This run uses the IHP SG13G2 PDK with a modified .lib file. The gates' delay, capacitance and power values were changed, so the results differ from those of the original IHP SG13G2. The other PDK files (.lef, .gds, wire RC) are unchanged.

==> config.mk <==
export PLATFORM = ihp-sg13g2
export DESIGN_NAME = mult_seq_param
export DESIGN_NICKNAME = d
export VERILOG_FILES = /design/src/rtl/mult_seq_param.sv
export SDC_FILE = /design/constraint.sdc
export NUM_CORES = 1
export LEC_CHECK = 0
export BUFFER_PORTS_ARGS = -buffer_cell sg13g2_buf_2
export CAP_MARGIN = 20
export CELL_PAD_IN_SITES_DETAIL_PLACEMENT = 1
export CELL_PAD_IN_SITES_GLOBAL_PLACEMENT = 2
export CORE_ASPECT_RATIO = 0.75
export CORE_MARGIN = 25
export CORE_UTILIZATION = 39
export DETAILED_ROUTE_END_ITERATION = 8
export LIB_FILES = /design/modified/sg13g2_stdcell_typ_1p20V_25C.lib
export PLACE_DENSITY_LB_ADDON = 0.1
export SLEW_MARGIN = 20
export SYNTH_ARGS = -nofsm -noshare
export SYNTH_HDL_FRONTEND = slang
export SYNTH_SLANG_ARGS = --single-unit
==> constraint.sdc <==
create_clock -name clk -period 2 [get_ports clk]
set_input_delay 0.2 -clock clk [delete_from_list [all_inputs] [get_ports clk]]
set_output_delay 0.2 -clock clk [all_outputs]
set_load 0.05 [all_outputs]
==> src/rtl/mult_seq_param.sv <==
// Sequential shift-and-add unsigned multiplier, one partial product per clock.
// Optional build macro MULT_SEQ_EARLY_TERM_EN stops iterating once the remaining multiplier bits are all zero.
module mult_seq_param #(
  parameter int WIDTH = 8
) (
  input  logic               clk,
  input  logic               rst_n,
  input  logic               start,
  input  logic [WIDTH-1:0]   multiplicand,
  input  logic [WIDTH-1:0]   multiplier,
  output logic               busy,
  output logic               done,
  output logic [2*WIDTH-1:0] product,
  output logic               zero,
  output logic [1:0]         state_dbg
);

  // Handshake: start is accepted only when busy=0; operands are captured on that
  // edge. busy stays high through RUN and DONE, done pulses for the single DONE cycle.
  localparam int CW = $clog2(WIDTH + 1);

  localparam logic [1:0] IDLE = 2'd0;
  localparam logic [1:0] RUN  = 2'd1;
  localparam logic [1:0] DONE = 2'd2;

  logic [1:0]         state;
  logic [2*WIDTH-1:0] a_q;
  logic [2*WIDTH-1:0] acc_q;
  logic [WIDTH-1:0]   b_q;
  logic [CW-1:0]      cnt_q;

  logic [2*WIDTH-1:0] acc_next;
  logic [WIDTH-1:0]   b_next;
  logic [CW-1:0]      cnt_next;
  logic               last_iter;

  always_comb begin
    acc_next = acc_q + (b_q[0] ? a_q : '0);
    b_next   = b_q >> 1;
    cnt_next = cnt_q - 1'b1;
`ifdef MULT_SEQ_EARLY_TERM_EN
    last_iter = (b_next == '0) || (cnt_next == '0);
`else
    last_iter = (cnt_next == '0);
`endif
  end

  always_ff @(posedge clk) begin
    if (!rst_n) begin
      state   <= IDLE;
      a_q     <= '0;
      acc_q   <= '0;
      b_q     <= '0;
      cnt_q   <= '0;
      product <= '0;
      zero    <= 1'b1;
    end else begin
      case (state)
        IDLE: begin
          if (start) begin
            a_q   <= {{WIDTH{1'b0}}, multiplicand};
            b_q   <= multiplier;
            acc_q <= '0;
            cnt_q <= CW'(WIDTH);
            state <= RUN;
          end
        end
        RUN: begin
          acc_q <= acc_next;
          a_q   <= a_q << 1;
          b_q   <= b_next;
          cnt_q <= cnt_next;
          if (last_iter) begin
            // Result and flag are committed on the same edge that enters DONE.
            product <= acc_next;
            zero    <= (acc_next == '0);
            state   <= DONE;
          end
        end
        DONE:    state <= IDLE;
        default: state <= IDLE;
      endcase
    end
  end

  assign busy      = (state != IDLE);
  assign done      = (state == DONE);
  assign state_dbg = state;

endmodule

==> ihp-sg13g2_excerpts/config.mk <==
# Some lines of ihp-sg13g2/config.mk
# A value set with ?= is a default, which the design's own settings replace.
export DONT_USE_CELLS += \
sg13g2_lgcp_1 \
sg13g2_sighold \
sg13g2_slgcp_1 \
sg13g2_dfrbp_2
export IO_PLACER_V ?= Metal2
export IO_PLACER_H ?= Metal3
export CORE_MARGIN ?= 17.5
export PLACE_DENSITY ?= 0.65
export MIN_ROUTING_LAYER    ?= Metal2
export MAX_ROUTING_LAYER    ?= Metal5
==> ihp-sg13g2_excerpts/tech.lef <==
# Some lines of ihp-sg13g2/lef/sg13g2_tech.lef
LAYER Metal1
  TYPE ROUTING ;
  DIRECTION HORIZONTAL ;
  PITCH 0.42 ;
  WIDTH 0.16 ;
END Metal1
LAYER Metal2
  TYPE ROUTING ;
  DIRECTION VERTICAL ;
  PITCH 0.48 ;
  WIDTH 0.20 ;
END Metal2
LAYER Metal3
  TYPE ROUTING ;
  DIRECTION HORIZONTAL ;
  PITCH 0.42 ;
  WIDTH 0.20 ;
END Metal3
LAYER Metal4
  TYPE ROUTING ;
  DIRECTION VERTICAL ;
  PITCH 0.48 ;
  WIDTH 0.20 ;
END Metal4
LAYER Metal5
  TYPE ROUTING ;
  DIRECTION HORIZONTAL ;
  PITCH 0.42 ;
  WIDTH 0.20 ;
END Metal5
# Some lines of ihp-sg13g2/lef/sg13g2_stdcell.lef
SITE CoreSite
  CLASS CORE ;
  SIZE 0.48 BY 3.78 ;
END CoreSite
==> ihp-sg13g2_excerpts/setRC.tcl <==
# Some lines of ihp-sg13g2/setRC.tcl
# kohm/um and pF/um, for estimates until the routed wires are extracted.
set_layer_rc -layer Metal2 -resistance 2.53519E-03 -capacitance 1.69121E-04
set_layer_rc -layer Metal3 -resistance 1.54329E-03 -capacitance 1.82832E-04
set_layer_rc -layer Metal4 -resistance 6.31424E-04 -capacitance 1.66454E-04
set_layer_rc -layer Metal5 -resistance 6.84051E-04 -capacitance 8.57431E-05
set_wire_rc -signal -resistance 2.07259E-03 -capacitance 1.73072E-04
set_wire_rc -clock -resistance 2.48603E-03 -capacitance 1.44812E-04
==> ihp-sg13g2_excerpts/modified/cells.lib <==
/* modified .lib (not the original values) */
/* An excerpt, not the whole library; the values are the modified ones that the flow read. It holds,
   for a selection of cell families, the type with the most instances after synthesis of the first
   run. It also covers part of the worst setup path after layout of the first run. Some of that
   path's arcs have their delay table, with only the index points near the path's slews and loads.
   Of an arc's conditions, only those that set its delay on the path are kept. Further tables are
   examples, with their first few index points only. Other cells, attributes and tables are omitted.
   */
/* /design/modified/sg13g2_stdcell_typ_1p20V_25C.lib (modified) */
library (sg13g2_stdcell_typ_1p20V_25C) {
  delay_model : table_lookup;
  capacitive_load_unit (1,pf);
  leakage_power_unit : "1pW";
  time_unit : "1ns";
  voltage_unit : "1V";
  nom_voltage : 1.2;
  power_lut_template (POWER_7x7ds1) {
    variable_1 : input_transition_time;
    variable_2 : total_output_net_capacitance;
  }
  lu_table_template (TIMING_DELAY_7x7ds1) {
    variable_1 : input_net_transition;
    variable_2 : total_output_net_capacitance;
  }
  power_lut_template (passive_POWER_7x1ds1) {
    variable_1 : input_transition_time;
  }
  cell (sg13g2_a21oi_1) {
    area : 9.072;
    cell_leakage_power : 148.82;
    pin (Y) {
      direction : "output";
      function : "!((A1*A2)+B1)";
      max_capacitance : 0.3;
      internal_power () {
        related_pin : "B1";
        rise_power (POWER_7x7ds1) {
          index_1 ("0.0186, 0.0966");
          index_2 ("0.001, 0.0234, 0.039");
          values ( \
            "0.00207249, 0.002486, 0.00244785", \
            "0.00201756, 0.00225601, 0.0023004" \
          );
        }
      }
    }
    pin (A1) {
      direction : "input";
      capacitance : 0.0022303;
      rise_capacitance : 0.00220958;
      fall_capacitance : 0.00225102;
    }
    pin (A2) {
      direction : "input";
      capacitance : 0.00225662;
      rise_capacitance : 0.00229091;
      fall_capacitance : 0.00222234;
    }
    pin (B1) {
      direction : "input";
      capacitance : 0.00212993;
      rise_capacitance : 0.00218211;
      fall_capacitance : 0.00207776;
    }
  }
  cell (sg13g2_a221oi_1) {
    area : 14.5152;
    pin (Y) {
      direction : "output";
      function : "!((A1*A2)+(B1*B2)+C1)";
      max_capacitance : 0.3;
      timing () {
        related_pin : "B1";
        timing_sense : negative_unate;
        timing_type : combinational;
        when : "(A1 * !A2 * B2 * !C1)";
        cell_rise (TIMING_DELAY_7x7ds1) {
          index_1 ("0.0186, 0.0966");
          index_2 ("0.001, 0.0234, 0.039");
          values ( \
            "0.0935269, 0.290307, 0.425111", \
            "0.119663, 0.319431, 0.45482" \
          );
        }
      }
    }
    pin (A1) {
      direction : "input";
      capacitance : 0.00219525;
      rise_capacitance : 0.00217652;
      fall_capacitance : 0.00221397;
    }
    pin (A2) {
      direction : "input";
      capacitance : 0.00222183;
      rise_capacitance : 0.00225756;
      fall_capacitance : 0.0021861;
    }
    pin (B1) {
      direction : "input";
      capacitance : 0.00216415;
      rise_capacitance : 0.002158;
      fall_capacitance : 0.00217031;
    }
    pin (B2) {
      direction : "input";
      capacitance : 0.00223524;
      rise_capacitance : 0.00228308;
      fall_capacitance : 0.0021874;
    }
    pin (C1) {
      direction : "input";
      capacitance : 0.00211337;
      rise_capacitance : 0.00217069;
      fall_capacitance : 0.00205604;
    }
  }
  cell (sg13g2_and2_1) {
    area : 9.072;
    cell_leakage_power : 137.61;
    pin (X) {
      direction : "output";
      function : "(A*B)";
      max_capacitance : 0.3;
      timing () {
        related_pin : "A";
        timing_sense : positive_unate;
        timing_type : combinational;
        cell_rise (TIMING_DELAY_7x7ds1) {
          index_1 ("0.0186, 0.0966");
          index_2 ("0.001, 0.0234");
          values ( \
            "0.051712, 0.105364", \
            "0.07682, 0.131231" \
          );
        }
      }
    }
    pin (A) {
      direction : "input";
      capacitance : 0.00236458;
      rise_capacitance : 0.00236626;
      fall_capacitance : 0.00236289;
    }
    pin (B) {
      direction : "input";
      capacitance : 0.00235859;
      rise_capacitance : 0.00240823;
      fall_capacitance : 0.00230895;
    }
  }
  cell (sg13g2_buf_1) {
    area : 7.2576;
    cell_leakage_power : 187.539;
    pin (X) {
      direction : "output";
      function : "A";
      max_capacitance : 0.3;
    }
    pin (A) {
      direction : "input";
      capacitance : 0.00178808;
      rise_capacitance : 0.00181126;
      fall_capacitance : 0.0017649;
    }
  }
  cell (sg13g2_buf_2) {
    area : 9.072;
    pin (X) {
      direction : "output";
      function : "A";
      max_capacitance : 0.6;
      timing () {
        related_pin : "A";
        timing_sense : positive_unate;
        timing_type : combinational;
        cell_rise (TIMING_DELAY_7x7ds1) {
          index_1 ("0.0186, 0.0966, 0.174, 0.3294");
          index_2 ("0.001, 0.0468, 0.078");
          values ( \
            "0.0684033, 0.153966, 0.20736", \
            "0.11408, 0.200962, 0.254297", \
            "0.143634, 0.232323, 0.28574", \
            "0.186406, 0.280255, 0.332801" \
          );
        }
      }
    }
    pin (A) {
      direction : "input";
      capacitance : 0.00206922;
      rise_capacitance : 0.00210377;
      fall_capacitance : 0.00203466;
    }
  }
  cell (sg13g2_dfrbpq_1) {
    area : 48.9888;
    cell_leakage_power : 786.195;
    pin (Q) {
      direction : "output";
      function : "IQ";
      max_capacitance : 0.3;
    }
    pin (CLK) {
      direction : "input";
      capacitance : 0.00265889;
      rise_capacitance : 0.00285058;
      fall_capacitance : 0.00243526;
      internal_power () {
        rise_power (passive_POWER_7x1ds1) {
          index_1 ("0.0186, 0.0966");
          values ( \
            "0.013698, 0.013219" \
          );
        }
      }
    }
    pin (D) {
      direction : "input";
      capacitance : 0.00136284;
      rise_capacitance : 0.00135315;
      fall_capacitance : 0.00137253;
    }
    pin (RESET_B) {
      direction : "input";
      capacitance : 0.00488319;
      rise_capacitance : 0.00489273;
      fall_capacitance : 0.00487524;
    }
    ff (IQ,IQN) {
      clear : "RESET_B'";
      clocked_on : "CLK";
      next_state : "D";
    }
  }
  cell (sg13g2_dfrbpq_2) {
    area : 50.8032;
    pin (Q) {
      direction : "output";
      function : "IQ";
      max_capacitance : 0.6;
      timing () {
        related_pin : "CLK";
        timing_sense : non_unate;
        timing_type : rising_edge;
        cell_fall (TIMING_DELAY_7x7ds1) {
          index_1 ("0.0186, 0.0966");
          index_2 ("0.001, 0.0468, 0.078");
          values ( \
            "0.136773, 0.187919, 0.216667", \
            "0.167586, 0.218673, 0.247452" \
          );
        }
      }
    }
    pin (CLK) {
      direction : "input";
      capacitance : 0.0026679;
      rise_capacitance : 0.00285991;
      fall_capacitance : 0.00244388;
    }
    pin (D) {
      direction : "input";
      capacitance : 0.00136635;
      rise_capacitance : 0.0013568;
      fall_capacitance : 0.00137591;
    }
    pin (RESET_B) {
      direction : "input";
      capacitance : 0.00492549;
      rise_capacitance : 0.00493544;
      fall_capacitance : 0.00491721;
    }
    ff (IQ,IQN) {
      clear : "RESET_B'";
      clocked_on : "CLK";
      next_state : "D";
    }
  }
  cell (sg13g2_inv_1) {
    area : 5.4432;
    cell_leakage_power : 118.446;
    pin (Y) {
      direction : "output";
      function : "!(A)";
      max_capacitance : 0.3;
      timing () {
        related_pin : "A";
        timing_sense : negative_unate;
        timing_type : combinational;
        cell_rise (TIMING_DELAY_7x7ds1) {
          index_1 ("0.0186, 0.0966, 0.174");
          index_2 ("0.001, 0.0234, 0.039");
          values ( \
            "0.024472, 0.101027, 0.152483", \
            "0.0474017, 0.151581, 0.205087", \
            "0.0588566, 0.191626, 0.251372" \
          );
        }
      }
    }
    pin (A) {
      direction : "input";
      capacitance : 0.00295347;
      rise_capacitance : 0.00300678;
      fall_capacitance : 0.00290018;
    }
  }
  cell (sg13g2_nand2_1) {
    area : 7.2576;
    cell_leakage_power : 82.8705;
    pin (Y) {
      direction : "output";
      function : "!(A*B)";
      max_capacitance : 0.3;
      internal_power () {
        related_pin : "B";
        rise_power (POWER_7x7ds1) {
          index_1 ("0.0186, 0.0966, 0.174");
          index_2 ("0.001, 0.0234, 0.039");
          values ( \
            "0.00289641, 0.00311548, 0.00307883", \
            "0.00266989, 0.00291335, 0.00292106", \
            "0.00284264, 0.00282178, 0.00287688" \
          );
        }
      }
    }
    pin (A) {
      direction : "input";
      capacitance : 0.00230874;
      rise_capacitance : 0.00234211;
      fall_capacitance : 0.00227538;
    }
    pin (B) {
      direction : "input";
      capacitance : 0.0023825;
      rise_capacitance : 0.00247682;
      fall_capacitance : 0.00228816;
    }
  }
  cell (sg13g2_nand4_1) {
    area : 10.8864;
    pin (Y) {
      direction : "output";
      function : "!(A*B*C*D)";
      max_capacitance : 0.3;
      timing () {
        related_pin : "D";
        timing_sense : negative_unate;
        timing_type : combinational;
        cell_fall (TIMING_DELAY_7x7ds1) {
          index_1 ("0.0966, 0.174, 0.3294");
          index_2 ("0.001, 0.0234");
          values ( \
            "0.11097, 0.295785", \
            "0.12903, 0.319705", \
            "0.15554, 0.361095" \
          );
        }
      }
    }
    pin (A) {
      direction : "input";
      capacitance : 0.00229682;
      rise_capacitance : 0.00232198;
      fall_capacitance : 0.00227166;
    }
    pin (B) {
      direction : "input";
      capacitance : 0.00240827;
      rise_capacitance : 0.00248558;
      fall_capacitance : 0.00233095;
    }
    pin (C) {
      direction : "input";
      capacitance : 0.00242326;
      rise_capacitance : 0.00251074;
      fall_capacitance : 0.00233578;
    }
    pin (D) {
      direction : "input";
      capacitance : 0.00239947;
      rise_capacitance : 0.00249702;
      fall_capacitance : 0.00230194;
    }
  }
  cell (sg13g2_nor2_1) {
    area : 7.2576;
    cell_leakage_power : 165.847;
    pin (Y) {
      direction : "output";
      function : "!(A+B)";
      max_capacitance : 0.3;
    }
    pin (A) {
      direction : "input";
      capacitance : 0.00279743;
      rise_capacitance : 0.00277121;
      fall_capacitance : 0.00282365;
    }
    pin (B) {
      direction : "input";
      capacitance : 0.00268554;
      rise_capacitance : 0.00275335;
      fall_capacitance : 0.00261771;
    }
  }
  cell (sg13g2_nor3_2) {
    area : 16.3296;
    pin (Y) {
      direction : "output";
      function : "!(A+B+C)";
      max_capacitance : 0.6;
      timing () {
        related_pin : "B";
        timing_sense : negative_unate;
        timing_type : combinational;
        cell_rise (TIMING_DELAY_7x7ds1) {
          index_1 ("0.0186, 0.0966");
          index_2 ("0.001, 0.0468");
          values ( \
            "0.052405, 0.21821", \
            "0.0722873, 0.241775" \
          );
        }
      }
    }
    pin (A) {
      direction : "input";
      capacitance : 0.00529891;
      rise_capacitance : 0.0052384;
      fall_capacitance : 0.00535943;
    }
    pin (B) {
      direction : "input";
      capacitance : 0.00529166;
      rise_capacitance : 0.00529014;
      fall_capacitance : 0.00529316;
    }
    pin (C) {
      direction : "input";
      capacitance : 0.0051261;
      rise_capacitance : 0.0052837;
      fall_capacitance : 0.0049685;
    }
  }
  cell (sg13g2_o21ai_1) {
    area : 9.072;
    cell_leakage_power : 129.173;
    pin (Y) {
      direction : "output";
      function : "!((A1+A2)*B1)";
      max_capacitance : 0.3;
      timing () {
        related_pin : "A1";
        timing_sense : negative_unate;
        timing_type : combinational;
        cell_fall (TIMING_DELAY_7x7ds1) {
          index_1 ("0.0186, 0.0966, 0.174");
          index_2 ("0.001, 0.0234, 0.039");
          values ( \
            "0.0583918, 0.178144, 0.259681", \
            "0.0922474, 0.222459, 0.304586", \
            "0.113256, 0.259935, 0.345307" \
          );
        }
      }
    }
    pin (A1) {
      direction : "input";
      capacitance : 0.00343898;
      rise_capacitance : 0.00353346;
      fall_capacitance : 0.0033445;
    }
    pin (A2) {
      direction : "input";
      capacitance : 0.00340741;
      rise_capacitance : 0.00359809;
      fall_capacitance : 0.00321673;
    }
    pin (B1) {
      direction : "input";
      capacitance : 0.00327382;
      rise_capacitance : 0.00336561;
      fall_capacitance : 0.00318203;
    }
  }
  cell (sg13g2_or2_1) {
    area : 9.072;
    cell_leakage_power : 179.236;
    pin (X) {
      direction : "output";
      function : "(A+B)";
      max_capacitance : 0.3;
    }
    pin (A) {
      direction : "input";
      capacitance : 0.00214781;
      rise_capacitance : 0.00213959;
      fall_capacitance : 0.00215603;
    }
    pin (B) {
      direction : "input";
      capacitance : 0.00199849;
      rise_capacitance : 0.0020436;
      fall_capacitance : 0.00195338;
    }
  }
  cell (sg13g2_or4_1) {
    area : 14.5152;
    pin (X) {
      direction : "output";
      function : "(A+B+C+D)";
      max_capacitance : 0.3;
      timing () {
        related_pin : "C";
        timing_sense : positive_unate;
        timing_type : combinational;
        cell_rise (TIMING_DELAY_7x7ds1) {
          index_1 ("0.0966, 0.174, 0.3294, 0.6408");
          index_2 ("0.001, 0.0234");
          values ( \
            "0.143877, 0.238699", \
            "0.180534, 0.277141", \
            "0.233303, 0.333981", \
            "0.305476, 0.41677" \
          );
        }
      }
    }
    pin (A) {
      direction : "input";
      capacitance : 0.00225143;
      rise_capacitance : 0.00226289;
      fall_capacitance : 0.00223997;
    }
    pin (B) {
      direction : "input";
      capacitance : 0.00217252;
      rise_capacitance : 0.00220306;
      fall_capacitance : 0.00214199;
    }
    pin (C) {
      direction : "input";
      capacitance : 0.00214402;
      rise_capacitance : 0.00218837;
      fall_capacitance : 0.00209968;
    }
    pin (D) {
      direction : "input";
      capacitance : 0.00207259;
      rise_capacitance : 0.00216332;
      fall_capacitance : 0.00198187;
    }
  }
  cell (sg13g2_tiehi) {
    area : 7.2576;
    cell_leakage_power : 100.454;
    pin (L_HI) {
      direction : "output";
      function : "1";
    }
  }
  cell (sg13g2_xnor2_1) {
    area : 14.5152;
    cell_leakage_power : 222.034;
    pin (Y) {
      direction : "output";
      function : "!(A^B)";
      max_capacitance : 0.3;
      timing () {
        related_pin : "A";
        timing_sense : non_unate;
        timing_type : combinational;
        cell_rise (TIMING_DELAY_7x7ds1) {
          index_1 ("0.0186, 0.0966");
          index_2 ("0.001, 0.0234");
          values ( \
            "0.0429729, 0.147268", \
            "0.0647309, 0.172681" \
          );
        }
      }
    }
    pin (A) {
      direction : "input";
      capacitance : 0.00607153;
      rise_capacitance : 0.00610738;
      fall_capacitance : 0.00603569;
    }
    pin (B) {
      direction : "input";
      capacitance : 0.00549537;
      rise_capacitance : 0.00551838;
      fall_capacitance : 0.00547237;
    }
  }
}
The following results are with the modified .lib, not the original.
; Use of the excerpt's cells after synthesis of the first run
[synth_cell_usage]
columns = lib_cell, n, area_um2
row1 = nand2_1, 80, 580.6
row2 = dfrbpq_1, 63, 3086.3
row3 = a21oi_1, 62, 562.5
row4 = nor2_1, 62, 450.0
row5 = o21ai_1, 54, 489.9
row6 = buf_1, 37, 268.5
row7 = inv_1, 25, 136.1
row8 = xnor2_1, 19, 275.8
row9 = and2_1, 16, 145.2
row10 = a221oi_1, 12, 174.2
row11 = nand4_1, 6, 65.3
row12 = or2_1, 4, 36.3
row13 = buf_2, 3, 27.2
row14 = nor3_2, 1, 16.3
row15 = or4_1, 1, 14.5
row16 = tiehi, 1, 7.3
row17 = types not in the excerpt (19), 117, 1470.8
row18 = total, 563, 7806.7

; Cell delays on the worst setup path of the routed design of the first run
; Extracted parasitics: loads include the wires, and delays are computed at the effective capacitance, not at the whole load.
[layout_path_start]
kind = flip-flop to flip-flop
launch_clock_arrival_ns = 0.3325
[layout_path_arcs]
columns = lib_cell, pins, edge_in_out, wire_delay_in_ns, input_transition_ns, load_pF, arc_delay_ns
row1 = dfrbpq_2, CLK->Q, rise->fall, 0.0000, 0.0331, 0.0242, 0.1683
row2 = a22oi_1, A2->Y, fall->rise, 0.0003, 0.0407, 0.0129, 0.1368
row3 = o21ai_1, A1->Y, rise->fall, 0.0001, 0.1392, 0.0040, 0.1226
row4 = o21ai_1, A1->Y, fall->rise, 0.0000, 0.0700, 0.0081, 0.1718
row5 = nand4_1, D->Y, rise->fall, 0.0001, 0.1442, 0.0089, 0.1885
row6 = buf_1, A->X, fall->fall, 0.0001, 0.1428, 0.0048, 0.1305
row7 = a221oi_1, B1->Y, fall->rise, 0.0000, 0.0350, 0.0039, 0.1249
row8 = buf_2, A->X, rise->rise, 0.0000, 0.1168, 0.0188, 0.1558
row9 = o21ai_1, A1->Y, rise->fall, 0.0002, 0.0624, 0.0038, 0.0933
row10 = a221oi_1, B2->Y, fall->rise, 0.0000, 0.0672, 0.0050, 0.1576
row11 = a21oi_2, A1->Y, rise->fall, 0.0000, 0.1303, 0.0067, 0.0844
row12 = nor3_2, B->Y, fall->rise, 0.0001, 0.0560, 0.0310, 0.1712
row13 = or4_1, C->X, rise->rise, 0.0008, 0.1807, 0.0044, 0.1976
row14 = nand3_1, A->Y, rise->fall, 0.0000, 0.0476, 0.0052, 0.0810
[layout_path_end]
arrival_ns = 2.3188
required_ns = 2.2285
slack_ns = -0.0904

The following results are with the modified .lib, not the original.
==> results of run 1 <==
## critical path, delay by kind of cell (launching register included)
| kind | cells | cell delay (ns) |
|---|---|---|
| AO/OA/AOI/OAI | 7 | 0.88 |
| AND/OR/NAND/NOR | 4 | 0.64 |
| buffers and inverters | 2 | 0.29 |
| flip-flops | 1 | 0.17 |
## path summary, 6_finish.rpt
kind	slack [ns]	to
setup / recovery	-0.09	product[14]
hold / removal	0.04	b_q[7]
setup reg to reg	-0.09	product[14]
hold reg to reg	0.25	state_dbg[0]
## cell families (layout without fill, tap and decap cells)
| family | Yosys count | after routing | synth area share [%] |
|---|---|---|---|
| and+or+nand+nor | 226 | 226 | 24.1 |
| buffers and inverters | 86 | 169 | 10.8 |
| DFF | 63 | 63 | 39.5 |
| AOI/OAI and AO/OA | 161 | 161 | 20.7 |
| other | 1 | 63 | 0.0930 |
| xor gates and xnor gates | 26 | 26 | 4.83 |
## per-stage QoR
stage / instances / total power [W] / cell area [um^2] / util (%)
finish: 708 / 0.00470 / 9340 / 47.5
global route: 708 / 0.00483 / 9340 / 47.5
CTS: 681 / 0.00472 / 9110 / 46.3
detailed placement: 663 / 0.00244 / 8350 / 42.4
global placement: 663 / 0.00243 / 8350 / 42.4
floorplan: 625 / 0.00238 / 8260 / -
## cell type report
| class | count | area, um^2 |
|---|---|---|
| Multi-Input combinational cell | 413 | 3890 |
| Fill cell | 1452 | 10300 |
| Inverter | 27 | 151 |
| Tie cell | 63 | 457 |
| Timing Repair Buffer | 124 | 991 |
| Clock inverter | 1 | 5.44 |
| Clock buffer | 17 | 749 |
| Sequential cell | 63 | 3100 |
## flip-flops by register name, summed over array words and instances, names as in the netlist
| name | cells |
|---|---|
| b_q | 8 |
| a_q | 16 |
| state_dbg | 2 |
| cnt_q | 4 |
| product | 16 |
| acc_q | 16 |
| zero | 1 |
## power by group
| part | switching, W | total, W | internal [W] |
|---|---|---|---|
| Clock | 0.000422 | 0.00228 | 0.00185 |
| Combinational | 0.000138 | 0.000237 | 0.0000994 |
| Sequential | 0.0000214 | 0.00219 | 0.00217 |
## what timing repair did
item	in CTS	in global routing
hold buffers	0	0
pin swaps	0	20
setup buffers	0	27
resized for setup	1	14
setup endpoints to repair	1	7
## cells in the mapped netlist (2+ instances only)
cell       n
nor2b_1    4
inv_2      2
nand2_1   80
and3_1     2
buf_8     13
or2_1      4
buf_4      6
nand2b_1   6
nand3b_1   4
and2_1    16
a21o_1    15
dfrbpq_1  63
buf_2      3
nand4_1    6
xor2_1     7
buf_1     37
nor2_1    62
a221oi_1  12
or3_1      3
inv_1     25
a21oi_1   62
nor3_1    14
xnor2_1   19
nor4_1     5
and4_1     3
a22oi_1   17
o21ai_1   54
nand3_1   12
## metal layers
| metal | vias to the layer above | part of all wire, % | global-route usage (%) |
|---|---|---|---|
| Metal1 | 2175 | - | - |
| Metal2 | 1910 | 50 | 15.5 |
| Metal3 | 74 | 48 | 11.7 |
| Metal4 | 3 | 1.8 | 0.0982 |
| Metal5 | - | 0.16 | 0 |
==> results.sh, run 1 <==
export IMPL_period_share_pct=105
export IMPL_cp_cell_sequence="a22oi_1, o21ai_1, o21ai_1, nand4_1, buf_1, a221oi_1, buf_2, o21ai_1, a221oi_1, a21oi_2, nor3_2, or4_1, nand3_1"
export IMPL_netlist_area_mm2=0.00781
export IMPL_die_area_mm2=0.0368
export IMPL_worstSetupPathType="reg2reg"
export IMPL_post_synth_top_area_cell="dfrbpq_1"
export IMPL_status="finished, violations left"
export IMPL_final_max_slew_violation_count=0
export IMPL_antenna_found_initial=0
export IMPL_syn_to_final_growth_pct=19.7
export IMPL_antenna_cells=0
export IMPL_cp_end_kind="register"
export IMPL_crit_top_cell="o21ai_1"
export IMPL_final_layout_size_suffix_gt1_share_pct=11.9
export IMPL_rr_worst_depth=13
export IMPL_fin_skew_ns=0.00453
export IMPL_layout_commonest_cell="nand2_1"
export IMPL_maxCapViolCount=0
export IMPL_dp_slack_ns=0.00749
export IMPL_start_util_pct=39.7
export IMPL_yosys_top_cells_area="dfrbpq_1 (40%), nand2_1 (7.4%), a21oi_1 (7.2%), o21ai_1 (6.3%), nor2_1 (5.8%)"
export IMPL_setup_ws_ns=-0.0904
export IMPL_ys_types=35
export IMPL_tightestPinTransition_ns=0.269
export IMPL_syn_inst=563
export IMPL_hold_viol_final=0
export IMPL_fin_tns_setup_ns=-0.171
export IMPL_gp_congestion=0.482
export IMPL_die_h_um=173
export IMPL_rsz0062_at_grt="yes"
export IMPL_cts_htree_levels=4
export IMPL_final_cell_mix="nand2_1 (80), buf_1 (74), tiehi (63)"
export IMPL_tapCellCount=0
export IMPL_hold_class="in2reg"
export IMPL_cts_tree="done"
export IMPL_dr_pass1_iters=4
export IMPL_synth_area_per_cell_um2=13.9
export IMPL_crit_start="acc_q[4]"
export IMPL_whs_path_depth=3
export IMPL_grt_pass1_wl_um=28300
export IMPL_reg2reg_from="acc_q[4]"
export IMPL_routed_wl_um=17900
export IMPL_rows=32
export IMPL_ir_drop_uv=9990
export IMPL_dp_hpwl_um=13900
export IMPL_cp_max_fo=5
export IMPL_synthFlopType="dfrbpq_1"
export IMPL_wl_per_cell_um=25.3
export IMPL_period_minus_slack_ns=2.09
export IMPL_synth_top_cell_area_share_pct=39.5
export IMPL_synth_seq_cells=63
export IMPL_cp_slowest_stage_delay_ns=0.20
export IMPL_worst_hold_slack_ns=0.0428
export IMPL_drv_fanout=1
export IMPL_wl_metal3_um=8680
export IMPL_violations="fanout limit, setup timing"
export IMPL_arrival_ns=2.32
export IMPL_clkTransAtPathRegs_ns=0.03
export IMPL_grt_pass1_vias=4452
export IMPL_clockBufferDepth=2
export IMPL_ant_nets=0
export IMPL_power_density_mw_per_mm2=503
export IMPL_grt_max_degree=17
export IMPL_ys_seq_area_share_pct=39.5
export IMPL_max_freq_mhz=478
export IMPL_fp_dieW_um=213
export IMPL_cts_buffers=17
export IMPL_numPortBuffers=39
export IMPL_drc_errors=0
export IMPL_vias_per_cell=5.88
export IMPL_root_buffer="buf_8"
export IMPL_nets=728
export IMPL_yosys_warnings=1
export IMPL_worstPathRequired_ns=2.23
export IMPL_min_delay_start="multiplier[7]"
export IMPL_cpMaxStageDelayCell="or4_1"
export IMPL_wl_metal4_um=326
export IMPL_setup_viol=3
export IMPL_critPathLaunchType="register"
export IMPL_grt_usage_pct=6.70
export IMPL_drt_initial_drc_count=197
export IMPL_core_area_mm2=0.0197
export IMPL_slew_limit_headroom_pct=89.3
export IMPL_ios=40
export IMPL_clock_latency_ns=0.33
export IMPL_vias=4162
export IMPL_clock_sinks=63
export IMPL_overflow=0
export IMPL_p_leak_nw=1050
export IMPL_wl_metal2_um=8910
(Power assumes the default switching activity.)
==> inputs of run 2 (changes only) <==
==> constraint.sdc (replaced) <==
create_clock -name clk -period 2.36 [get_ports clk]
set_input_delay 0.236 -clock clk [delete_from_list [all_inputs] [get_ports clk]]
set_output_delay 0.236 -clock clk [all_outputs]
set_load 0.05 [all_outputs]
The following results are with the modified .lib, not the original.
==> run 2 against run 1 <==
  * Fmax down 0.60%
  * Wire length down 4.6%
  * Critical endpoint is now zero
  * Register-to-register slack better by 0.35 ns
  * The run ends with fanout limit unresolved
  * Non-clock buffer count down 46
  * Sequential power down 16%
  * Global-route usage down 0.12 points
==> results.sh, run 2 (same netlist as run 1, synthesis figures left out) <==
export IMPL_tapCellCount=0
export IMPL_crit_buf_inv=1
export IMPL_ios=40
export IMPL_vias=3930
export IMPL_arrival_ns=2.33
export IMPL_overflow=0
export IMPL_grt_busiest_layer="Metal2"
export IMPL_die_area_mm2=0.0368
export IMPL_hold_class="in2reg"
export IMPL_cts_buffers=17
export IMPL_routed_wl_um=17100
export IMPL_slew_limit_headroom_pct=87.5
export IMPL_maxCapViolCount=0
export IMPL_syn_to_final_growth_pct=14.8
export IMPL_final_cell_mix="nand2_1 (80), dfrbpq_1 (63), tiehi (63)"
export IMPL_dr_pass1_iters=4
export IMPL_grtUsagemetal4_pct=0
export IMPL_clkTransAtPathRegs_ns=0.03
export IMPL_cp_top_family="compound AO/OA/AOI/OAI gates"
export IMPL_use_metal3_pct=11.8
export IMPL_cts_hold_repair_buffers=0
export IMPL_rsz0062_at_grt="no"
export IMPL_dp_hpwl_um=13600
export IMPL_cpMaxStageDelayCell="o21ai_1"
export IMPL_violations="fanout limit"
export IMPL_cp_max_fo=8
export IMPL_clock_sinks=63
export IMPL_cts_tree="done"
export IMPL_final_max_slew_violation_count=0
export IMPL_wl_per_cell_um=25.9
export IMPL_ant_nets=0
export IMPL_gp_congestion=0.487
export IMPL_numPortBuffers=39
export IMPL_cp_cell_sequence="a22oi_1, o21ai_1, o21ai_1, nand4_1, buf_1, a21o_1, a21o_1, a22oi_1, xnor2_1, nor4_1, nand4_1, o21ai_1"
export IMPL_grt_usage_pct=6.58
export IMPL_worstSetupPathType="reg2reg"
export IMPL_cp_end_kind="register"
export IMPL_clockBufferDepth=2
export IMPL_core_area_mm2=0.0197
export IMPL_period_share_pct=89.1
export IMPL_cts_htree_levels=4
export IMPL_layout_commonest_cell="nand2_1"
export IMPL_power_density_mw_per_mm2=444
export IMPL_root_buffer="buf_8"
export IMPL_crit_top_cell="o21ai_1"
export IMPL_antenna_found_initial=0
export IMPL_max_freq_mhz=476
export IMPL_vias_per_cell=5.94
export IMPL_cts_setup_buffers=0
export IMPL_antenna_cells=0
export IMPL_fin_tns_setup_ns=0
export IMPL_worstPathRequired_ns=2.59
export IMPL_clock_latency_ns=0.34
export IMPL_tightestPinTransition_ns=0.313
export IMPL_final_layout_size_suffix_gt1_share_pct=9.52
export IMPL_period_minus_slack_ns=2.10
export IMPL_top_regs="a_q: 16 flops, acc_q: 16 flops, product: 16 flops"
export IMPL_cp_slowest_stage_delay_ns=0.20
export IMPL_drc_errors=0
export IMPL_rows=32
export IMPL_drv_fanout=1
export IMPL_grtUsagemetal2_pct=14.8
export IMPL_fp_dieW_um=213
export IMPL_grt_max_degree=17
export IMPL_critPathLaunchType="register"
export IMPL_cts_resized=0
export IMPL_hold_viol_final=0
export IMPL_ir_drop_uv=9310
export IMPL_setup_viol=0
export IMPL_drt_initial_drc_count=156
export IMPL_p_leak_nw=1100
export IMPL_nets=682
export IMPL_status="finished, violations left"
export IMPL_fin_skew_ns=0.00779
export IMPL_grt_pass1_vias=4261
export IMPL_worst_hold_slack_ns=0.0829
export IMPL_die_h_um=173
export IMPL_start_util_pct=39.7
export IMPL_grt_pass1_wl_um=27500
==> run 2: changes by cell type in the layout (fill, tap and decap cells not counted), sizes merged <==
cell and delta:
buf -46
==> run 2: tightest hold or removal path, delay by kind of cell <==
| family | cells | cell delay [ns] |
|---|---|---|
| buffers and inverters | 1 | 0.07 |
| AOI/OAI and AO/OA | 1 | 0.06 |
| and+or+nand+nor | 1 | 0.03 |
==> run 2: path summary, 6_finish.rpt <==
check | start | endpoint | slack, ns | depth (start not counted)
worst min register to register | b_q[1] | b_q[1] | 0.25 | 2
worst max register to register | a_q[1] | zero | 0.26 | 12
worst max-delay path | a_q[1] | zero | 0.26 | 12
worst min-delay path | multiplicand[0] | a_q[0] | 0.08 | 3
==> run 2: area by class of cell <==
type / count / area [um^2]
Multi-Input combinational cell: 413 / 3870
Clock inverter: 1 / 5.44
Clock buffer: 17 / 749
Tie cell: 63 / 457
Timing Repair Buffer: 78 / 637
Inverter: 27 / 151
Fill cell: 1424 / 10700
Sequential cell: 63 / 3090
==> run 2: metal layers <==
metal	wire [um]	vias up	part of all wire [%]
Metal5	0	-	0
Metal1	-	2085	-
Metal4	88	0	0.51
Metal3	8700	32	51
Metal2	8330	1813	49
==> run 2: power breakdown <==
part,internal (W),switching [W]
sequential,0.00183,0.0000196
combinational,0.0000744,0.000112
clock,0.00157,0.000364
==> run 2: stage by stage <==
stage | instance area [um^2] | std cells | utilization [%] | setup slack (ns) | total power (W)
2_1_floorplan | 8260 | 625 | - | 0.538 | 0.00202
3_3_place_gp | 8200 | 644 | 41.7 | 0.321 | 0.00206
3_5_place_dp | 8200 | 644 | 41.7 | 0.296 | 0.00206
4_1_cts | 8960 | 662 | 45.5 | 0.279 | 0.00401
5_1_grt | 8960 | 662 | 45.5 | 0.00740 | 0.00409
6_report | 8960 | 662 | 45.5 | 0.257 | 0.00398
